This run uses the ASAP7 PDK with modified .lib files. The gates' delay, capacitance and power values were changed, so the results differ from those of the original ASAP7. The other PDK files (.lef, .gds, wire RC) are unchanged.

==> src/rtl/generador_sensores_auto.sv <==
// Car emulator for the parking a/b sensor protocol.
// Turns one-shot enter/exit commands into timed, glitch-free a/b waveforms.
module generador_sensores_auto #(
  parameter int unsigned PHASE_CYCLES = 1200000,
  parameter int unsigned GAP_CYCLES   = 1200000,
  parameter int unsigned CNT_W        = 32
) (
  input  logic clk,
  input  logic rst,
  input  logic cmd_entrada,
  input  logic cmd_salida,
  input  logic medio,
  output logic a,
  output logic b,
  output logic ocupado,
  output logic sentido,
  output logic fin,
  output logic rechazado
);

  typedef enum logic [2:0] {
    REPOSO,
    FASE1,
    FASE2,
    FASE3,
    PAUSA
  } estado_t;

  localparam logic [CNT_W-1:0] PH_LAST  = CNT_W'(PHASE_CYCLES - 1);
  localparam logic [CNT_W-1:0] GAP_LAST = CNT_W'(GAP_CYCLES - 1);
  localparam logic [CNT_W-1:0] UNO      = CNT_W'(1);

  estado_t          state_q, state_d;
  logic [CNT_W-1:0] timer_q, timer_d;
  logic             sentido_q, sentido_d;
  logic             medio_q, medio_d;
  logic             a_q, a_d;
  logic             b_q, b_d;
  logic             ocupado_q, ocupado_d;
  logic             fin_q, fin_d;
  logic             aceptar;

  // exactly one command while idle starts a sequence
  assign aceptar = (state_q == REPOSO) && (cmd_entrada ^ cmd_salida);

  // next state, phase timer and latched command attributes
  always_comb begin
    state_d   = state_q;
    timer_d   = timer_q + UNO;
    sentido_d = sentido_q;
    medio_d   = medio_q;
    fin_d     = 1'b0;
    unique case (state_q)
      REPOSO: begin
        timer_d = '0;
        if (aceptar) begin
          state_d   = FASE1;
          sentido_d = cmd_entrada;
          medio_d   = medio;
        end
      end
      FASE1: if (timer_q == PH_LAST) state_d = FASE2;
      FASE2: if (timer_q == PH_LAST) state_d = FASE3;
      FASE3: if (timer_q == PH_LAST) state_d = PAUSA;
      PAUSA: begin
        if (timer_q == GAP_LAST) begin
          state_d = REPOSO;
          fin_d   = 1'b1;
        end
      end
      default: state_d = REPOSO;
    endcase
    if (state_d != state_q) timer_d = '0;
  end

  // sensor pattern for the state being entered; half sequences fall back to phase 1
  always_comb begin
    a_d       = 1'b0;
    b_d       = 1'b0;
    ocupado_d = (state_d != REPOSO);
    unique case (state_d)
      FASE1: begin
        a_d = sentido_d;
        b_d = ~sentido_d;
      end
      FASE2: begin
        a_d = 1'b1;
        b_d = 1'b1;
      end
      FASE3: begin
        a_d = medio_d ? sentido_d : ~sentido_d;
        b_d = medio_d ? ~sentido_d : sentido_d;
      end
      default: begin
        a_d = 1'b0;
        b_d = 1'b0;
      end
    endcase
  end

  // state and registered outputs
  always_ff @(posedge clk or posedge rst) begin
    if (rst) begin
      state_q   <= REPOSO;
      timer_q   <= '0;
      sentido_q <= 1'b0;
      medio_q   <= 1'b0;
      a_q       <= 1'b0;
      b_q       <= 1'b0;
      ocupado_q <= 1'b0;
      fin_q     <= 1'b0;
    end else begin
      state_q   <= state_d;
      timer_q   <= timer_d;
      sentido_q <= sentido_d;
      medio_q   <= medio_d;
      a_q       <= a_d;
      b_q       <= b_d;
      ocupado_q <= ocupado_d;
      fin_q     <= fin_d;
    end
  end

  assign a         = a_q;
  assign b         = b_q;
  assign ocupado   = ocupado_q;
  assign sentido   = sentido_q;
  assign fin       = fin_q;
  // flagged in the same cycle as the refused command
  assign rechazado = ~rst & (cmd_entrada | cmd_salida) &
                     (ocupado_q | (cmd_entrada & cmd_salida));

endmodule

==> config.mk <==
export PLATFORM = asap7
export DESIGN_NAME = generador_sensores_auto
export DESIGN_NICKNAME = d
export VERILOG_FILES = /design/src/rtl/generador_sensores_auto.sv
export SDC_FILE = /design/constraint.sdc
export NUM_CORES = 1
export LEC_CHECK = 0
export BUFFER_PORTS_ARGS = -buffer_cell BUFx2_ASAP7_75t_R
export CAP_MARGIN = 10
export CORE_MARGIN = 0.75
export CORE_UTILIZATION = 55
export CORNER = WC
export CTS_CLUSTER_SIZE = 24
export DETAILED_ROUTE_END_ITERATION = 7
export PLACE_DENSITY = 0.74
export REMOVE_ABC_BUFFERS = 1
export SYNTH_ARGS = -nofsm -noshare
export SYNTH_HDL_FRONTEND = slang
export SYNTH_SLANG_ARGS = --single-unit
export WC_NLDM_LIB_FILES = /design/modified/asap7sc7p5t_AO_RVT_SS_nldm_211120.lib /design/modified/asap7sc7p5t_INVBUF_RVT_SS_nldm_220122.lib /design/modified/asap7sc7p5t_OA_RVT_SS_nldm_211120.lib /design/modified/asap7sc7p5t_SIMPLE_RVT_SS_nldm_211120.lib /design/modified/asap7sc7p5t_SEQ_RVT_SS_nldm_220123.lib
==> constraint.sdc <==
# times in ps, capacitances in fF
create_clock -name clk -period 605 [get_ports clk]
set_clock_uncertainty 10 [all_clocks]
set_input_delay 151.25 -clock clk [delete_from_list [all_inputs] [get_ports clk]]
set_output_delay 151.25 -clock clk [all_outputs]
set_load 2 [all_outputs]
==> asap7_excerpts/config.mk <==
# Some lines of asap7/config.mk
# A value set with ?= is a default, which the design's own settings replace.
export DONT_USE_CELLS          = *x1p*_ASAP7* *xp*_ASAP7*
export DONT_USE_CELLS          += SDF* ICG*
export IO_PLACER_H             ?= M4
export IO_PLACER_V             ?= M5
export PLACE_DENSITY ?= 0.60
export MIN_ROUTING_LAYER       ?= M2
export MIN_CLK_ROUTING_LAYER   ?= M4
export MAX_ROUTING_LAYER       ?= M7
==> asap7_excerpts/tech.lef <==
# Some lines of asap7/lef/asap7_tech_1x_201209.lef
LAYER M2
  TYPE ROUTING ;
  DIRECTION HORIZONTAL ;
  WIDTH 0.018 ;
  PITCH 0.045 0.036 ;
END M2
LAYER M3
  TYPE ROUTING ;
  DIRECTION VERTICAL ;
  PITCH 0.036 ;
  WIDTH 0.018 ;
END M3
LAYER M4
  TYPE ROUTING ;
  DIRECTION HORIZONTAL ;
  PITCH 0.048 ;
  WIDTH 0.024 ;
END M4
LAYER M5
  TYPE ROUTING ;
  DIRECTION VERTICAL ;
  PITCH 0.048 ;
  WIDTH 0.024 ;
END M5
LAYER M6
  TYPE ROUTING ;
  DIRECTION HORIZONTAL ;
  PITCH 0.064 ;
  WIDTH 0.032 ;
END M6
LAYER M7
  TYPE ROUTING ;
  DIRECTION VERTICAL ;
  PITCH 0.064 ;
  WIDTH 0.032 ;
  TYPE ROUTING ;
  DIRECTION VERTICAL ;
END M7
# Some lines of asap7/lef/asap7sc7p5t_28_R_1x_220121a.lef
SITE asap7sc7p5t
  CLASS CORE ;
  SIZE 0.054 BY 0.270 ;
END asap7sc7p5t
==> asap7_excerpts/setRC.tcl <==
# Some lines of asap7/setRC.tcl
# Resistance in kohm and capacitance in fF, per um of wire. Final timing uses extracted values instead.
set_layer_rc -layer M2 -resistance 4.62311E-02 -capacitance 1.84542E-01
set_layer_rc -layer M3 -resistance 3.63251E-02 -capacitance 1.53955E-01
set_layer_rc -layer M4 -resistance 2.03083E-02 -capacitance 1.89434E-01
set_layer_rc -layer M5 -resistance 1.93005E-02 -capacitance 1.71593E-01
set_layer_rc -layer M6 -resistance 1.18619E-02 -capacitance 1.76146E-01
set_layer_rc -layer M7 -resistance 1.25311E-02 -capacitance 1.47030E-01
set_wire_rc -signal -resistance 3.23151E-02 -capacitance 1.73323E-01
set_wire_rc -clock -resistance 5.13971E-02 -capacitance 1.44549E-01
==> asap7_excerpts/modified/cells.lib <==
/* modified .lib (not the original values) */
/* Excerpt of the modified library that the flow read. It holds, for a selection of cell families,
   the type with the most total area after synthesis of the first run. It also covers part of the
   worst setup path after layout of the first run. Delay tables are given for some arcs of that
   path, cut to the rows and columns near its slews and loads. Of an arc's conditions, only those
   that set its delay on the path are kept. The other tables are samples, cut to their first index
   points. Units and nominal conditions, the same in each file, are given once. Everything else is
   left out. */
/* /design/modified/asap7sc7p5t_AO_RVT_SS_nldm_211120.lib (modified) */
library (asap7sc7p5t_AO_RVT_SS_nldm_211120) {
  delay_model : table_lookup;
  capacitive_load_unit (1,ff);
  leakage_power_unit : "1pW";
  time_unit : "1ps";
  voltage_unit : "1V";
  input_threshold_pct_fall : 50;
  input_threshold_pct_rise : 50;
  nom_voltage : 0.63;
  output_threshold_pct_fall : 50;
  output_threshold_pct_rise : 50;
  slew_lower_threshold_pct_fall : 10;
  slew_lower_threshold_pct_rise : 10;
  slew_upper_threshold_pct_fall : 90;
  slew_upper_threshold_pct_rise : 90;
  lu_table_template (delay_template_7x7_x1) {
    variable_1 : input_net_transition;
    variable_2 : total_output_net_capacitance;
  }
  cell (AOI21x1_ASAP7_75t_R) {
    area : 0.11664;
    leakage_power () {
      value : 2315.23;
    }
    pin (Y) {
      direction : output;
      function : "(!A1 * !B) + (!A2 * !B)";
      timing () {
        related_pin : "A1";
        timing_sense : negative_unate;
        timing_type : combinational;
        cell_rise (delay_template_7x7_x1) {
          index_1 ("5, 10");
          index_2 ("0.36, 0.72, 1.44");
          values ( \
            "8.55159, 10.2969, 13.6574", \
            "9.39571, 11.1537, 14.5629" \
          );
        }
      }
    }
    pin (A1) {
      direction : input;
      capacitance : 0.947094;
    }
    pin (A2) {
      direction : input;
      capacitance : 0.814524;
    }
    pin (B) {
      direction : input;
      capacitance : 0.981042;
    }
  }
}
/* /design/modified/asap7sc7p5t_INVBUF_RVT_SS_nldm_220122.lib (modified) */
library (asap7sc7p5t_INVBUF_RVT_SS_nldm_211120) {
  lu_table_template (delay_template_7x7_x1) {
    variable_1 : input_net_transition;
    variable_2 : total_output_net_capacitance;
  }
  power_lut_template (power_template_7x7_x1) {
    variable_1 : input_transition_time;
    variable_2 : total_output_net_capacitance;
  }
  cell (BUFx2_ASAP7_75t_R) {
    area : 0.0729;
    leakage_power () {
      value : 3187.17;
    }
    pin (Y) {
      direction : output;
      function : "A";
      timing () {
        related_pin : "A";
        timing_sense : positive_unate;
        timing_type : combinational;
        cell_rise (delay_template_7x7_x1) {
          index_1 ("5, 10");
          index_2 ("1.44, 2.88");
          values ( \
            "25.6275, 31.19", \
            "27.6194, 33.2069" \
          );
        }
      }
      internal_power () {
        related_pin : "A";
        rise_power (power_template_7x7_x1) {
          index_1 ("5, 10, 20");
          index_2 ("1.44, 2.88");
          values ( \
            "0.149258, 0.156056", \
            "0.147195, 0.153765", \
            "0.142655, 0.148223" \
          );
        }
      }
    }
    pin (A) {
      direction : input;
      capacitance : 0.4052;
    }
  }
  cell (INVx1_ASAP7_75t_R) {
    area : 0.04374;
    leakage_power () {
      value : 678.872;
    }
    pin (Y) {
      direction : output;
      function : "!A";
      timing () {
        related_pin : "A";
        timing_sense : negative_unate;
        timing_type : combinational;
        cell_rise (delay_template_7x7_x1) {
          index_1 ("5, 10");
          index_2 ("0.72, 1.44, 2.88");
          values ( \
            "10.8303, 15.9394, 26.0278", \
            "12.759, 17.9034, 28.0033" \
          );
        }
      }
    }
    pin (A) {
      direction : input;
      capacitance : 0.567191;
    }
  }
}
/* /design/modified/asap7sc7p5t_OA_RVT_SS_nldm_211120.lib (modified) */
library (asap7sc7p5t_OA_RVT_SS_nldm_211120) {
  lu_table_template (delay_template_7x7_x1) {
    variable_1 : input_net_transition;
    variable_2 : total_output_net_capacitance;
  }
  cell (OAI21x1_ASAP7_75t_R) {
    area : 0.11664;
    leakage_power () {
      value : 2520.16;
    }
    pin (Y) {
      direction : output;
      function : "(!A1 * !A2) + (!B)";
      timing () {
        related_pin : "A1";
        timing_sense : negative_unate;
        timing_type : combinational;
        cell_rise (delay_template_7x7_x1) {
          index_1 ("5, 10, 20");
          index_2 ("0.72, 1.44, 2.88");
          values ( \
            "16.4722, 21.5692, 31.6068", \
            "18.01, 23.0828, 33.1926", \
            "21.3078, 26.3934, 36.5216" \
          );
        }
      }
    }
    pin (A1) {
      direction : input;
      capacitance : 0.853439;
    }
    pin (A2) {
      direction : input;
      capacitance : 0.725725;
    }
    pin (B) {
      direction : input;
      capacitance : 0.969075;
    }
  }
}
/* /design/modified/asap7sc7p5t_SIMPLE_RVT_SS_nldm_211120.lib (modified) */
library (asap7sc7p5t_SIMPLE_RVT_SS_nldm_211120) {
  lu_table_template (delay_template_7x7_x1) {
    variable_1 : input_net_transition;
    variable_2 : total_output_net_capacitance;
  }
  power_lut_template (power_template_7x7_x1) {
    variable_1 : input_transition_time;
    variable_2 : total_output_net_capacitance;
  }
  cell (AND2x2_ASAP7_75t_R) {
    area : 0.08748;
    pin (Y) {
      direction : output;
      function : "(A * B)";
      timing () {
        related_pin : "B";
        timing_sense : positive_unate;
        timing_type : combinational;
        cell_rise (delay_template_7x7_x1) {
          index_1 ("10, 20, 40");
          index_2 ("1.44, 2.88, 5.76");
          values ( \
            "31.1243, 37.0905, 47.5697", \
            "34.5055, 40.4553, 50.9712", \
            "41.1122, 47.0378, 57.5305" \
          );
        }
      }
    }
    pin (A) {
      direction : input;
      capacitance : 0.344572;
    }
    pin (B) {
      direction : input;
      capacitance : 0.377599;
    }
  }
  cell (AND3x1_ASAP7_75t_R) {
    area : 0.08748;
    leakage_power () {
      value : 2201.39;
    }
    pin (Y) {
      direction : output;
      function : "(A * B * C)";
    }
    pin (A) {
      direction : input;
      capacitance : 0.422474;
    }
    pin (B) {
      direction : input;
      capacitance : 0.393572;
    }
    pin (C) {
      direction : input;
      capacitance : 0.392964;
    }
  }
  cell (MAJx2_ASAP7_75t_R) {
    area : 0.13122;
    leakage_power () {
      value : 2098.71;
    }
    pin (Y) {
      direction : output;
      function : "(A * B) + (A * C) + (B * C)";
      timing () {
        related_pin : "A";
        timing_sense : positive_unate;
        timing_type : combinational;
        cell_rise (delay_template_7x7_x1) {
          index_1 ("5, 10");
          index_2 ("1.44, 2.88");
          values ( \
            "38.3691, 45.4954", \
            "40.2148, 47.3213" \
          );
        }
      }
    }
    pin (A) {
      direction : input;
      capacitance : 0.589233;
    }
    pin (B) {
      direction : input;
      capacitance : 1.109;
    }
    pin (C) {
      direction : input;
      capacitance : 0.935578;
    }
  }
  cell (NAND2x1_ASAP7_75t_R) {
    area : 0.08748;
    leakage_power () {
      value : 846.517;
    }
    pin (Y) {
      direction : output;
      function : "(!A) + (!B)";
      timing () {
        related_pin : "A";
        timing_sense : negative_unate;
        timing_type : combinational;
        cell_rise (delay_template_7x7_x1) {
          index_1 ("5, 10, 20");
          index_2 ("0.72, 1.44, 2.88");
          values ( \
            "17.0587, 22.4678, 33.058", \
            "18.9325, 24.388, 35.0222", \
            "22.9641, 28.3865, 39.021" \
          );
        }
      }
      internal_power () {
        related_pin : "B";
        rise_power (power_template_7x7_x1) {
          index_1 ("5, 10, 20");
          index_2 ("0.72, 1.44");
          values ( \
            "0.202833, 0.209177", \
            "0.194502, 0.202446", \
            "0.188033, 0.192318" \
          );
        }
      }
    }
    pin (A) {
      direction : input;
      capacitance : 1.05438;
    }
    pin (B) {
      direction : input;
      capacitance : 1.05387;
    }
  }
  cell (NOR2x1_ASAP7_75t_R) {
    area : 0.08748;
    leakage_power () {
      value : 2177.57;
    }
    pin (Y) {
      direction : output;
      function : "(!A * !B)";
      timing () {
        related_pin : "A";
        timing_sense : negative_unate;
        timing_type : combinational;
        cell_rise (delay_template_7x7_x1) {
          index_1 ("5, 10, 20");
          index_2 ("0.72, 1.44");
          values ( \
            "16.0364, 21.384", \
            "17.9133, 23.3006", \
            "21.1625, 26.5901" \
          );
        }
      }
    }
    pin (A) {
      direction : input;
      capacitance : 0.73336;
    }
    pin (B) {
      direction : input;
      capacitance : 0.74541;
    }
  }
  cell (OR4x1_ASAP7_75t_R) {
    area : 0.10206;
    leakage_power () {
      value : 1601.07;
    }
    pin (Y) {
      direction : output;
      function : "(A) + (B) + (C) + (D)";
    }
    pin (A) {
      direction : input;
      capacitance : 0.565068;
    }
    pin (B) {
      direction : input;
      capacitance : 0.520078;
    }
    pin (C) {
      direction : input;
      capacitance : 0.51597;
    }
    pin (D) {
      direction : input;
      capacitance : 0.535445;
    }
  }
  cell (OR5x1_ASAP7_75t_R) {
    area : 0.11664;
    pin (Y) {
      direction : output;
      function : "(A) + (B) + (C) + (D) + (E)";
      timing () {
        related_pin : "D";
        timing_sense : positive_unate;
        timing_type : combinational;
        cell_fall (delay_template_7x7_x1) {
          index_1 ("10, 20, 40, 80");
          index_2 ("2.88, 5.76, 11.52");
          values ( \
            "80.0423, 96.3207, 124.133", \
            "81.8064, 98.0595, 125.905", \
            "84.7569, 101.021, 128.839", \
            "89.8351, 106.086, 133.955" \
          );
        }
      }
    }
    pin (A) {
      direction : input;
      capacitance : 0.492719;
    }
    pin (B) {
      direction : input;
      capacitance : 0.443434;
    }
    pin (C) {
      direction : input;
      capacitance : 0.441858;
    }
    pin (D) {
      direction : input;
      capacitance : 0.443163;
    }
    pin (E) {
      direction : input;
      capacitance : 0.481103;
    }
  }
  cell (TIEHIx1_ASAP7_75t_R) {
    area : 0.04374;
    leakage_power () {
      value : 0.914101;
    }
    pin (H) {
      direction : output;
      function : "1";
    }
  }
  cell (XOR2x2_ASAP7_75t_R) {
    area : 0.16038;
    leakage_power () {
      value : 4739.8;
    }
    pin (Y) {
      direction : output;
      function : "(A * !B) + (!A * B)";
      timing () {
        related_pin : "B";
        timing_sense : negative_unate;
        timing_type : combinational;
        when : "A";
        cell_rise (delay_template_7x7_x1) {
          index_1 ("10, 20, 40");
          index_2 ("1.44, 2.88");
          values ( \
            "44.288, 49.6085", \
            "47.4296, 52.7546", \
            "53.3406, 58.6509" \
          );
        }
      }
    }
    pin (A) {
      direction : input;
      capacitance : 0.754057;
    }
    pin (B) {
      direction : input;
      capacitance : 0.802029;
    }
  }
}
/* /design/modified/asap7sc7p5t_SEQ_RVT_SS_nldm_220123.lib (modified) */
library (asap7sc7p5t_SEQ_RVT_SS_nldm_220123) {
  lu_table_template (delay_template_7x7) {
    variable_1 : input_net_transition;
    variable_2 : total_output_net_capacitance;
  }
  power_lut_template (passive_power_template_7x1) {
    variable_1 : input_transition_time;
  }
  cell (DFFASRHQNx1_ASAP7_75t_R) {
    area : 0.37908;
    leakage_power () {
      value : 3844.21;
    }
    pin (QN) {
      direction : output;
      function : "IQN";
      timing () {
        related_pin : "CLK";
        timing_sense : non_unate;
        timing_type : rising_edge;
        cell_fall (delay_template_7x7) {
          index_1 ("20, 40, 80");
          index_2 ("2.88, 5.76");
          values ( \
            "109.433, 129.978", \
            "116.347, 136.878", \
            "127.4, 147.952" \
          );
        }
      }
    }
    pin (CLK) {
      direction : input;
      capacitance : 0.412283;
      internal_power () {
        when : "(!D * !RESETN * !SETN * !QN)";
        rise_power (passive_power_template_7x1) {
          index_1 ("5, 10, 20");
          values ( \
            "0.265335, 0.26337, 0.260258" \
          );
        }
      }
    }
    pin (D) {
      direction : input;
      capacitance : 0.50142;
    }
    pin (RESETN) {
      direction : input;
      capacitance : 0.668824;
    }
    pin (SETN) {
      direction : input;
      capacitance : 0.975089;
    }
    ff (IQN,IQNN) {
      clear : "!SETN";
      clocked_on : "CLK";
      next_state : "!D";
      preset : "!RESETN";
    }
  }
}
The following results are with the modified .lib, not the original.
Use of the excerpt's cells after synthesis of the first run
Instances and area
  DFFASRHQNx1: count 41, total area 15.542 um^2
  BUFx2: count 37, total area 2.697 um^2
  NAND2x1: count 27, total area 2.362 um^2
  AND3x1: count 26, total area 2.274 um^2
  OAI21x1: count 12, total area 1.400 um^2
  OR4x1: count 13, total area 1.327 um^2
  XOR2x2: count 7, total area 1.123 um^2
  AND2x2: count 12, total area 1.050 um^2
  INVx1: count 20, total area 0.875 um^2
  OR5x1: count 7, total area 0.816 um^2
  NOR2x1: count 7, total area 0.612 um^2
  AOI21x1: count 4, total area 0.467 um^2
  MAJx2: count 1, total area 0.131 um^2
  TIEHIx1: count 1, total area 0.044 um^2
  types not in the excerpt (13): count 42, total area 4.228 um^2
  all cells: count 257, total area 34.948 um^2

Slew, load and delay along the final worst setup path of the first run
Loads are pin plus wire capacitance. Wire resistance can move a delay away from a plain table lookup.
Start of the path
  path type: register to register
  clock arrival at the launching flip-flop: 79.7 ps
Arc by arc
  DFFASRHQNx1: timing arc CLK to QN, edges rise to fall, input wire delay 0.0 ps, slew at the input 54.9 ps, fanout 4, load capacitance 3.10 fF, cell delay 121.9 ps
  OR4x1: timing arc C to Y, edges fall to fall, input wire delay 0.3 ps, slew at the input 62.8 ps, fanout 4, load capacitance 2.54 fF, cell delay 71.8 ps
  OR5x1: timing arc D to Y, edges fall to fall, input wire delay 0.2 ps, slew at the input 38.1 ps, fanout 7, load capacitance 4.70 fF, cell delay 94.3 ps
  OR4x1: timing arc B to Y, edges fall to fall, input wire delay 0.9 ps, slew at the input 63.9 ps, fanout 4, load capacitance 2.57 fF, cell delay 71.3 ps
  OR5x1: timing arc E to Y, edges fall to fall, input wire delay 0.1 ps, slew at the input 38.8 ps, fanout 3, load capacitance 2.26 fF, cell delay 80.9 ps
  XOR2x2: timing arc B to Y, edges fall to rise, input wire delay 0.2 ps, slew at the input 39.6 ps, fanout 1, load capacitance 0.52 fF, cell delay 49.8 ps
  AND2x2: timing arc B to Y, edges rise to rise, input wire delay 0.0 ps, slew at the input 12.7 ps, fanout 1, load capacitance 0.56 fF, cell delay 28.4 ps
At the end point
  data arrival time: 600.1 ps
  required time: 648.8 ps
  setup slack: 48.7 ps

The following results are with the modified .lib, not the original.
==> summary.txt, run 1 <==
Outcome
  – Status: complete, no violations

CTS
  – CTS Buffer Depth: 2
  – CTS tree: done
  – CTS resizes: 0
  – Worst-Skew Late Latency: about 80 ps
  – Num CTS Buffers: 5
  – Post-CTS setup buffer count: 0
  – H-tree depth: 2
  – Clock tree root driver cell: BUFx2
  – Clock-pin slew on the worst setup and hold paths: roughly 55 ps
  – CTS Sinks: 41
  – Hold_buf cts: 0

STA
  – Max Slew Vio Count: 0
  – Final number of setup-violating endpoints: 0
  – Tightest Pin Transition: approximately 200 ps
  – Worst hold slack: around 100 ps
  – Final worst-path cycle share: slightly above 90%
  – RSZ-0062 raised after global routing: no
  – Final Critical Period: ~560 ps
  – Slew HR: between 30 and 40%
  – Final hold vios: 0
  – Setup TNS: 0 ps
  – Fmax achieved: around 1.8 GHz

Placement
  – HPWL Detailed: between 300 and 400 um
  – RD Place Congestion: around 0.57
  – Post-Place Cell Area: approximately 37 sq um
  – Input/output buffers: 10

Drt
  – Remaining antenna violation count: 0
  – Routed wire length: about 520 um
  – Iteration-0 DRC Markers: 10
  – WL M2: just under 200 um
  – Drt first pass iters: 4
  – Drc violations: 0
  – Routed wl M3: roughly 270 um
  – Vias: about 2200
  – Via density: roughly 6.4
  – Routed len/inst: approximately 1.5 um
  – Routed wl M4: about 38 um

Logic synthesis
  – Mapped Area: 34.95 sq um
  – Synth cell types: 27
  – Count leader, synth: DFFASRHQNx1
  – Synth Area per Inst: ~0.14 sq um
  – Sequential cell area fraction in the yosys report: between 40 and 50%
  – Main combinational cell family by area after synthesis: simple AND/OR/NAND/NOR gates
  – Post-synth top area share: between 40% and 50%
  – Post-synthesis adder-cell area fraction: less than 1%
  – Xor/xnor share of the synthesized area: about 3.7%
  – Top post-synthesis cells by count: DFFASRHQNx1, BUFx2, NAND2x1, AND3x1, INVx1
  – Synth Instances: roughly 260
  – YS warnings: 1
  – Ranking of synthesized cells by area: DFFASRHQNx1, BUFx2, NAND2x1
  – Post-synth top flop: DFFASRHQNx1
  – Simple logic cell fraction of the synthesized area: 31.08%
  – Compound-Gate Fraction of Synth Area: 9.136%
  – Leading area contributor after synthesis: DFFASRHQNx1
  – Asr flop ratio synth: 100.0%
  – Seq cells post-synth: 41

Die
  – Die X: about 9.5 um
  – Site Rows: 29
  – Core region area: 62.15 sq um
  – IO Pins: 11
  – Die H: ~9.5 um
  – Die ar.: 89.70 sq um
  – Starting density of the core: 56.23%

Worst hold path
  – Min-Delay Path Class: reg2reg

Final layout
  – Filler cells: about 320
  – # diodes: 0
  – Final core occ: between 50% and 60%
  – Area delta synth->final: 6.551%
  – Final Cell Area: roughly 37 sq um
  – Nets: between 200 and 300
  – Share of cells above drive strength 1: approximately a fifth

Power
  – Max IR drop VDD: 0.0005740 V
  – PD cells: 2045 nW/um^2
  – Leak: 0.4960 uW

Critical path
  – Required time of the critical path: 649 ps
  – Critical Path End Type: flip-flop
  – Critical Path Source Type: flip-flop
  – Setup CP Type: reg2reg
  – Crit-path max FO: 7
  – Arr. time, crit path: between 600 and 700 ps

Global route
  – Grt total ovfl: 0
  – Pin count of the biggest net entering global routing: 42
  – First-pass GRT wire length: 871 um
  – Vias in the first global route: ~2000
  – GRT Util Overall: around 7.6%

Job
  – Maxcap violations: 0
==> cell families after synthesis <==
| kind of cell | Yosys count |
|---|---|
| simple gates | 118 |
| compound gates | 28 |
| other cells | 1 |
| flops | 41 |
| fa+ha+maj | 1 |
| buf+inv | 60 |
| xor+xnor | 8 |
==> metal layers <==
layer,part of all wire (%),track usage [%],vias up
M1,-,-,846
M3,52,15.57,100
M6,0,0,0
M5,1.6,1.646,0
M7,0,0,-
M2,39,17.77,1218
M4,7.4,2.362,10
==> layout make-up <==
type / instances / area (sq um) / share of cell area (%)
clock inverter: 1 / 0.05832 / 0.1566
tie: 41 / 1.793 / 4.816
multi-input combinational: 155 / 15.47 / 41.54
clock buffer: 5 / 0.3645 / 0.9789
inverter: 20 / 0.8894 / 2.388
timing repair buffer: 18 / 1.429 / 3.837
sequential: 41 / 15.54 / 41.74
tap: 58 / 1.691 / 4.542
==> state kept, by name (all words and copies together) (netlist names) <==
| signal | count |
|---|---|
| timer_q | 32 |
| ocupado | 1 |
| b | 1 |
| fin | 1 |
| state_q | 3 |
| a | 1 |
| medio_q | 1 |
| sentido | 1 |
==> path summary, 6_finish.rpt <==
path / end / slack (ps) / cells past startpoint / startpoint
setup / recovery: timer_q[28]$_DFF_PP0_ / 49 / 6 / timer_q[10]$_DFF_PP0_
hold / removal: timer_q[4]$_DFF_PP0_ / 99 / 2 / timer_q[4]$_DFF_PP0_
setup reg to reg: timer_q[28]$_DFF_PP0_ / 49 / 6 / timer_q[10]$_DFF_PP0_
hold reg to reg: timer_q[4]$_DFF_PP0_ / 99 / 2 / timer_q[4]$_DFF_PP0_
max in group asynchronous: timer_q[21]$_DFF_PP0_ / 405 / 3 / rst
min in group asynchronous: timer_q[13]$_DFF_PP0_ / 121 / 3 / rst
==> per-stage QoR <==
step	std cells	power (uW)	setup slack (ps)
floorplan	257	51.41	8.869
global placement	333	52.45	62.86
detailed placement	333	52.48	60.16
CTS	339	76.52	49.58
global route	339	78.79	34.06
finish	339	76.16	48.71
==> cell usage in the layout, fill, tap and decap left out, drive strengths merged, types with 9 or more instances in the layout <==
master,Yosys,layout
OR4,13,13
TIEHI,1,41
OAI21,12,12
DFFASRHQN,41,41
AND2,12,12
INV,20,21
NAND2,27,27
AND3,26,26
OR3,11,11
OR2,9,9
BUF,40,23
==> critical path: stages (launching register included) <==
cell	delay, ps
DFFASRHQNx1	122
OR4x1	72
OR5x1	94
OR4x1	71
OR5x1	81
XOR2x2	50
AND2x2	28
==> report_power, final <==
| part | leakage (uW) | switching (uW) | internal (uW) |
|---|---|---|---|
| Clock | 0.00865 | 17.7 | 7.60 |
| Combinational | 0.408 | 3.12 | 0.987 |
| Sequential | 0.0794 | 0 | 46.3 |
| Total | 0.496 | 20.8 | 54.9 |
(Power assumes the default switching activity.)
==> run 2: changes to the inputs <==
--- a/config.mk
+++ b/config.mk
@@ -14,2 +14,3 @@
 export DETAILED_ROUTE_END_ITERATION = 7
+export HOLD_SLACK_MARGIN = 2.0
 export PLACE_DENSITY = 0.74
==> constraint.sdc (replaced) <==
# times in ps, capacitances in fF
create_clock -name clk -period 605 [get_ports clk]
set_clock_uncertainty 10 [all_clocks]
set_input_delay 30.25 -clock clk [delete_from_list [all_inputs] [get_ports clk]]
set_output_delay 30.25 -clock clk [all_outputs]
set_load 2 [all_outputs]
The following results are with the modified .lib, not the original.
==> run 2 against run 1 <==
The flow now finishes with violations (hold timing); worst setup slack better by 0.83 ps; critical path type unchanged; combinational power up 4%; count of clock-buffer cells in the layout unchanged; sequential cell count unchanged; final cell count up 0.59%; critical endpoint unchanged; register-to-register slack about the same; critical path depth unchanged; global-route usage about the same; cell area up 0.39%; worst hold slack worse by 99 ps; sequential power about the same.
==> summary.txt, run 2 (synthesized netlist as in run 1, its figures left out) <==
STA
  – Setup TNS: 0 ps (unchanged)
  – Fmax achieved: 1.800 GHz (+0.15%)
  – Slew HR: 38.63% (+0.77 points)
  – Final Critical Period: 555.5 ps (-0.8260 ps)
  – Worst hold slack: -0.09098 ps (-99.44 ps)
  – Final worst-path cycle share: 91.81% (-0.14 points)
  – Max Slew Vio Count: 0 (unchanged)
  – RSZ-0062 raised after global routing: no
  – Final hold vios: 1 (+1)
  – Tightest Pin Transition: 196.4 ps (-2.472 ps)
  – Final number of setup-violating endpoints: 0 (unchanged)

Die
  – Core region area: 62.15 sq um (unchanged)
  – Site Rows: 29 (unchanged)
  – Die X: 9.471 um (unchanged)
  – Die ar.: 89.70 sq um (unchanged)
  – Die H: 9.471 um (unchanged)
  – IO Pins: 11 (unchanged)
  – Starting density of the core: 56.23% (unchanged)

Placement
  – Input/output buffers: 10 (unchanged)
  – RD Place Congestion: 0.5702 (unchanged)
  – HPWL Detailed: 376.6 um (unchanged)

Global route
  – Pin count of the biggest net entering global routing: 42 (unchanged)
  – Grt total ovfl: 0 (unchanged)
  – Vias in the first global route: 1962 (+0.31%)
  – First-pass GRT wire length: 874 um (+0.34%)
  – GRT Util Overall: 7.682% (+0.033 points)

Final layout
  – Share of cells above drive strength 1: 21.91% (+0.56 points)
  – Area delta synth->final: 6.968%
  – # diodes: 0 (unchanged)
  – Most flops, register: timer_q
  – Most frequent cells in the layout: DFFASRHQNx1, TIEHIx1, NAND2x1, AND3x1, INVx1
  – Filler cells: 323 (-0.31%)
  – Nets: 289 (+0.70%)
  – Largest register FFs: 32 (unchanged)
  – Biggest regs: timer_q x32, state_q x3

Worst hold path
  – Min-Delay Path Class: in2async

Critical path
  – Flop2flop setup slack: 50 ps (about the same)
  – FF-to-FF Start: timer_q[10]$_DFF_PP0_
  – Cells along the critical path: OR4x1 -> OR5x1 -> OR4x1 -> OR5x1 -> XOR2x2 -> AND2x2
  – Arr. time, crit path: 599 ps (about the same)
  – Critical Path Source Type: flip-flop
  – R2R depth: 6 (unchanged)
  – Required time of the critical path: 649 ps (about the same)
  – Buf/Inv on CP: 0 (unchanged)
  – CP delay by family, top: simple AND/OR/NAND/NOR gates
  – CP max-delay cell: DFFASRHQNx1
  – Crit-path max FO: 7 (unchanged)
  – Setup CP Type: reg2reg
  – Critical Path End Type: flip-flop
  – Critical R2R Capture: timer_q[28]$_DFF_PP0_
  – CP max stage delay: 122 ps (about the same)

Power
  – Gate power share: 6.1% (+0.2 points)
  – P_sw: 20.80 uW (about the same)
  – Switching share of power: 27.26% (-0.052 points)
  – Internal power: 55.00 uW (+0.25%)
  – Max IR drop VDD: 0.0005739 V (about the same)
  – Clk network pwr share: 33.1% (about the same)
  – Leak: 0.4992 uW (+0.64%)
  – Total power: 76.30 uW (+0.18%)
  – Flop pwr share: 60.8% (about the same)
  – PD cells: 2041 nW/um^2 (-0.21%)

CTS
  – Num CTS Buffers: 5 (unchanged)
  – CTS Buffer Depth: 2 (unchanged)
  – Clock tree root driver cell: BUFx2
  – Clock-pin slew on the worst setup and hold paths: 54 ps (about the same)
  – Worst-Skew Late Latency: 80 ps (about the same)
  – CTS tree: done
  – CTS Sinks: 41 (unchanged)
  – H-tree depth: 2 (unchanged)

Drt
  – Vias: 2167 (-0.32%)
  – Routed wire length: 517 um (+0.39%)
  – Via density: 6.355 (-0.91%)
  – Remaining antenna violation count: 0 (unchanged)
  – Iteration-0 DRC Markers: 13 (+3)
  – Drt first pass iters: 3 (-1)
  – Routed len/inst: 1.516 um (-0.20%)
  – Drc violations: 0 (unchanged)

Outcome
  – Status: finished with violations
  – Failing checks: hold timing

Job
  – Maxcap violations: 0 (unchanged)
[run 2: cell types whose count changed in the layout (fill, tap and decap cells not counted), sizes merged]
cell	change
BUF	+2
[run 2: worst max path at each step]
| stage | startpoint | endpoint | slack, ps | depth (start not counted) |
|---|---|---|---|---|
| 5_1_grt | timer_q[10]$_DFF_PP0_ | timer_q[28]$_DFF_PP0_ | 34 | 6 |
| 4_1_cts | timer_q[10]$_DFF_PP0_ | timer_q[28]$_DFF_PP0_ | 50 | 6 |
| 6_report | timer_q[10]$_DFF_PP0_ | timer_q[28]$_DFF_PP0_ | 50 | 6 |
| 2_1_floorplan | timer_q[0]$_DFF_PP0_ | timer_q[28]$_DFF_PP0_ | 45 | 6 |
| 3_5_place_dp | timer_q[10]$_DFF_PP0_ | timer_q[28]$_DFF_PP0_ | 60 | 6 |
| 3_3_place_gp | timer_q[10]$_DFF_PP0_ | timer_q[28]$_DFF_PP0_ | 63 | 6 |
[run 2: area by class of cell]
type,instances,area (sq um),share of cell area (%)
well taps,58,1.691,4.524
clock buffers,5,0.3645,0.9750
clock inverters,1,0.05832,0.1560
repair buffers,20,1.575,4.212
multi-input cells,155,15.47,41.38
flip-flops and latches,41,15.54,41.58
inverters,20,0.8894,2.379
tie cells,41,1.793,4.797
[run 2: what timing repair did]
item,in CTS,in global routing
hold buffers,2,0
gates resized for setup,0,0
setup buffers,0,0
hold endpoints to repair,3,0
[run 2: per-layer routing]
metal  wire [um]  global-route usage (%)
M7             0                       0
M3           272                   15.64
M4            37                   2.362
M6             0                       0
M2           199                   17.77
M5             9                   1.743
[run 2: power groups by stage]
stage,clock [uW],sequential (uW),combinational (uW)
after floorplan,0,48.0,3.38
after global placement,0,48.0,4.45
after detailed placement,0,48.0,4.48
after CTS,25.7,46.4,4.66
after global routing,27.5,46.4,5.06
final,25.3,46.4,4.69
[run 2: worst register-to-register path, stage delays in order (launching register included)]
cell and delay [ps]:
DFFASRHQNx1 122, OR4x1 72, OR5x1 95, OR4x1 72, OR5x1 81, XOR2x2 50
AND2x2 28
[run 2: per-stage QoR]
step	area, sq um	hold WS (ps)	util, %	instances	worst slack (ps)
floorplan	33.68	40.41	-	257	45.46
global placement	36.81	74.24	59.23	333	62.86
detailed placement	36.81	73.24	59.23	333	60.16
CTS	37.38	5.125	60.15	341	49.58
global route	37.38	2.295	60.15	341	34.06
finish	37.38	-0.09098	60.15	341	49.54
==> run 3: changes to the inputs <==
--- a/config.mk
+++ b/config.mk
@@ -10,3 +10,3 @@
 export CORE_MARGIN = 0.75
-export CORE_UTILIZATION = 55
+export CORE_UTILIZATION = 50
 export CORNER = WC
@@ -15,3 +15,3 @@
 export HOLD_SLACK_MARGIN = 2.0
-export PLACE_DENSITY = 0.74
+export PLACE_DENSITY = 0.69
 export REMOVE_ABC_BUFFERS = 1
==> constraint.sdc (replaced) <==
# times in ps, capacitances in fF
create_clock -name clk -period 605 [get_ports clk]
set_clock_uncertainty 10 [all_clocks]
set_input_delay 90.75 -clock clk [delete_from_list [all_inputs] [get_ports clk]]
set_output_delay 90.75 -clock clk [all_outputs]
set_load 2 [all_outputs]
The following results are with the modified .lib, not the original.
==> run 3 against run 2 <==
The run now ends clean; count of clock-buffer cells in the layout rose by 1; non-clock buffer count shrank 4; worst setup slack got worse by 1.7 ps; clock power is 23% higher; sequential share of layout area barely moved; cell area down 0.12%; register-to-register slack worse by 2 ps; total power grew 7.4%; final cell count unchanged; global-route usage is 0.71 points lower; sequential power barely moved; sequential cell count is the same; largest power group unchanged.
==> summary.txt, run 3 (synthesized netlist as in run 1, its figures left out) <==
Final layout
  – Area delta synth->final: 6.843%
  – Filler cells: 370 (+15%)
  – Share of cells above drive strength 1: 21.35% (-0.56 points)
  – Final cell count without fillers: 341 (unchanged)
  – Final Cell Area: 37.34 sq um (-0.12%)
  – Most flops, register: timer_q
  – Largest register FFs: 32 (unchanged)
  – Nets: 285 (-1.4%)
  – Most frequent cells in the layout: DFFASRHQNx1, TIEHIx1, NAND2x1, AND3x1, INVx1
  – # diodes: 0 (unchanged)
  – Biggest regs: timer_q x32, state_q x3

Drt
  – Routed wl M4: 32 um (-14%)
  – Drc violations: 0 (unchanged)
  – Via density: 6.305 (-0.78%)
  – Remaining antenna violation count: 0 (unchanged)
  – Routed wire length: 523 um (+1.2%)
  – Routed len/inst: 1.534 um (+1.2%)
  – WL M2: 209 um (+5.0%)
  – Vias: 2150 (-0.78%)
  – Routed wl M3: 273 um (+0.37%)
  – Iteration-0 DRC Markers: 47 (+34)
  – Drt first pass iters: 3 (unchanged)

Worst hold path
  – Min-Delay Path Class: in2reg
  – Hold depth: 2
  – Hold path start: medio
  – Worst Hold End: medio_q$_DFF_PP0_

STA
  – Max Slew Vio Count: 0 (unchanged)
  – Fmax achieved: 1.795 GHz (-0.30%)
  – Tightest Pin Transition: 193.8 ps (-2.599 ps)
  – Final worst-path cycle share: 92.09% (+0.28 points)
  – Slew HR: 39.44% (+0.81 points)
  – Worst hold slack: 32.30 ps (+32.39 ps)
  – Final Critical Period: 557.1 ps (+1.680 ps)
  – Final hold vios: 0 (-1)
  – Setup TNS: 0 ps (unchanged)
  – Final number of setup-violating endpoints: 0 (unchanged)
  – RSZ-0062 raised after global routing: no

Die
  – Site Rows: 30 (+3.4%)
  – Die X: 9.860 um (+4.1%)
  – IO Pins: 11 (unchanged)
  – Core region area: 67.36 sq um (+8.4%)
  – Die H: 9.860 um (+4.1%)
  – Die ar.: 97.22 sq um (+8.4%)
  – Starting density of the core: 51.88% (-4.3 points)

Critical path
  – CP max-delay cell: DFFASRHQNx1
  – Flop2flop setup slack: 48 ps (-2 ps)
  – Buf/Inv on CP: 0 (unchanged)
  – Cells along the critical path: OR4x1 -> OR5x1 -> OR4x1 -> OR5x1 -> XOR2x2 -> AND2x2
  – Critical Path End Type: flip-flop
  – FF-to-FF Start: timer_q[10]$_DFF_PP0_
  – Critical R2R Capture: timer_q[28]$_DFF_PP0_
  – Required time of the critical path: 653 ps (+4 ps)
  – Setup CP Type: reg2reg
  – Crit-path max FO: 7 (unchanged)
  – CP delay by family, top: simple AND/OR/NAND/NOR gates
  – Arr. time, crit path: 605 ps (+6 ps)
  – R2R depth: 6 (unchanged)
  – CP max stage delay: 121 ps (about the same)
  – Critical Path Source Type: flip-flop

CTS
  – CTS Sinks: 41 (unchanged)
  – Worst-Skew Late Latency: 84 ps (+5 ps)
  – Post-CTS setup buffer count: 0 (unchanged)
  – CTS Buffer Depth: 2 (unchanged)
  – Clock tree root driver cell: BUFx2
  – Clock-pin slew on the worst setup and hold paths: 63 ps (+9 ps)
  – Num CTS Buffers: 5 (unchanged)
  – CTS tree: done
  – Hold_buf cts: 0 (-2)
  – H-tree depth: 2 (unchanged)
  – CTS resizes: 0 (unchanged)

Global route
  – Grt total ovfl: 0 (unchanged)
  – GRT Util Overall: 6.976% (-0.71 points)
  – First-pass GRT wire length: 888 um (+1.6%)
  – Vias in the first global route: 1968 (+0.31%)
  – Pin count of the biggest net entering global routing: 42 (unchanged)

Placement
  – Placed cells: 333 (unchanged)
  – HPWL Detailed: 374.1 um (-0.66%)
  – Post-Place Cell Area: 36.70 sq um (-0.32%)
  – RD Place Congestion: 0.5709 (+0.12%)
  – Input/output buffers: 10 (unchanged)

Job
  – Maxcap violations: 0 (unchanged)

Power
  – Max IR drop VDD: 0.0007617 V (+33%)
  – PD cells: 2194 nW/um^2 (+7.5%)
  – Leak: 0.4931 uW (-1.2%)

Outcome
  – Status: complete, no violations
[run 3: final cells by class]
class	instances	area (sq um)	area share, %
Sequential cell	41	15.54	41.62
Tap cell	60	1.750	4.686
Tie cell	41	1.793	4.803
Inverter	20	0.8894	2.382
Multi-Input combinational cell	155	15.47	41.43
Clock buffer	6	0.4811	1.289
Timing Repair Buffer	16	1.254	3.358
Clock inverter	2	0.1604	0.4295
[run 3: report_power, final]
| group | internal, uW | switching [uW] | leakage [uW] |
|---|---|---|---|
| Sequential | 46.3 | 0 | 0.0794 |
| Clock | 11.0 | 20.0 | 0.0135 |
| Combinational | 0.987 | 3.12 | 0.400 |
| Total | 58.3 | 23.1 | 0.493 |
[run 3: routing by layer]
metal | share of wire, % | track usage (%)
M7 | 0 | 0
M6 | 0 | 0
M5 | 1.3 | 1.610
M4 | 6.1 | 2.082
M3 | 52 | 14.70
M2 | 40 | 15.44
[run 3: worst max path at each step]
stage	cells after the start	from	to
finish	6	timer_q[10]$_DFF_PP0_	timer_q[28]$_DFF_PP0_
global route	6	timer_q[10]$_DFF_PP0_	timer_q[28]$_DFF_PP0_
CTS	6	timer_q[10]$_DFF_PP0_	timer_q[28]$_DFF_PP0_
detailed placement	6	timer_q[10]$_DFF_PP0_	timer_q[28]$_DFF_PP0_
global placement	6	timer_q[10]$_DFF_PP0_	timer_q[28]$_DFF_PP0_
floorplan	6	timer_q[0]$_DFF_PP0_	timer_q[28]$_DFF_PP0_
[run 3: metrics by stage]
stage          util [%]  total power (uW)  worst slack (ps)
5_1_grt           55.43             84.88             36.18
3_3_place_gp      54.48             52.50             60.98
3_5_place_dp      54.48             52.51             56.55
4_1_cts           55.43             82.46             49.51
2_1_floorplan         -             51.41             45.46
6_report          55.43             81.92             47.86
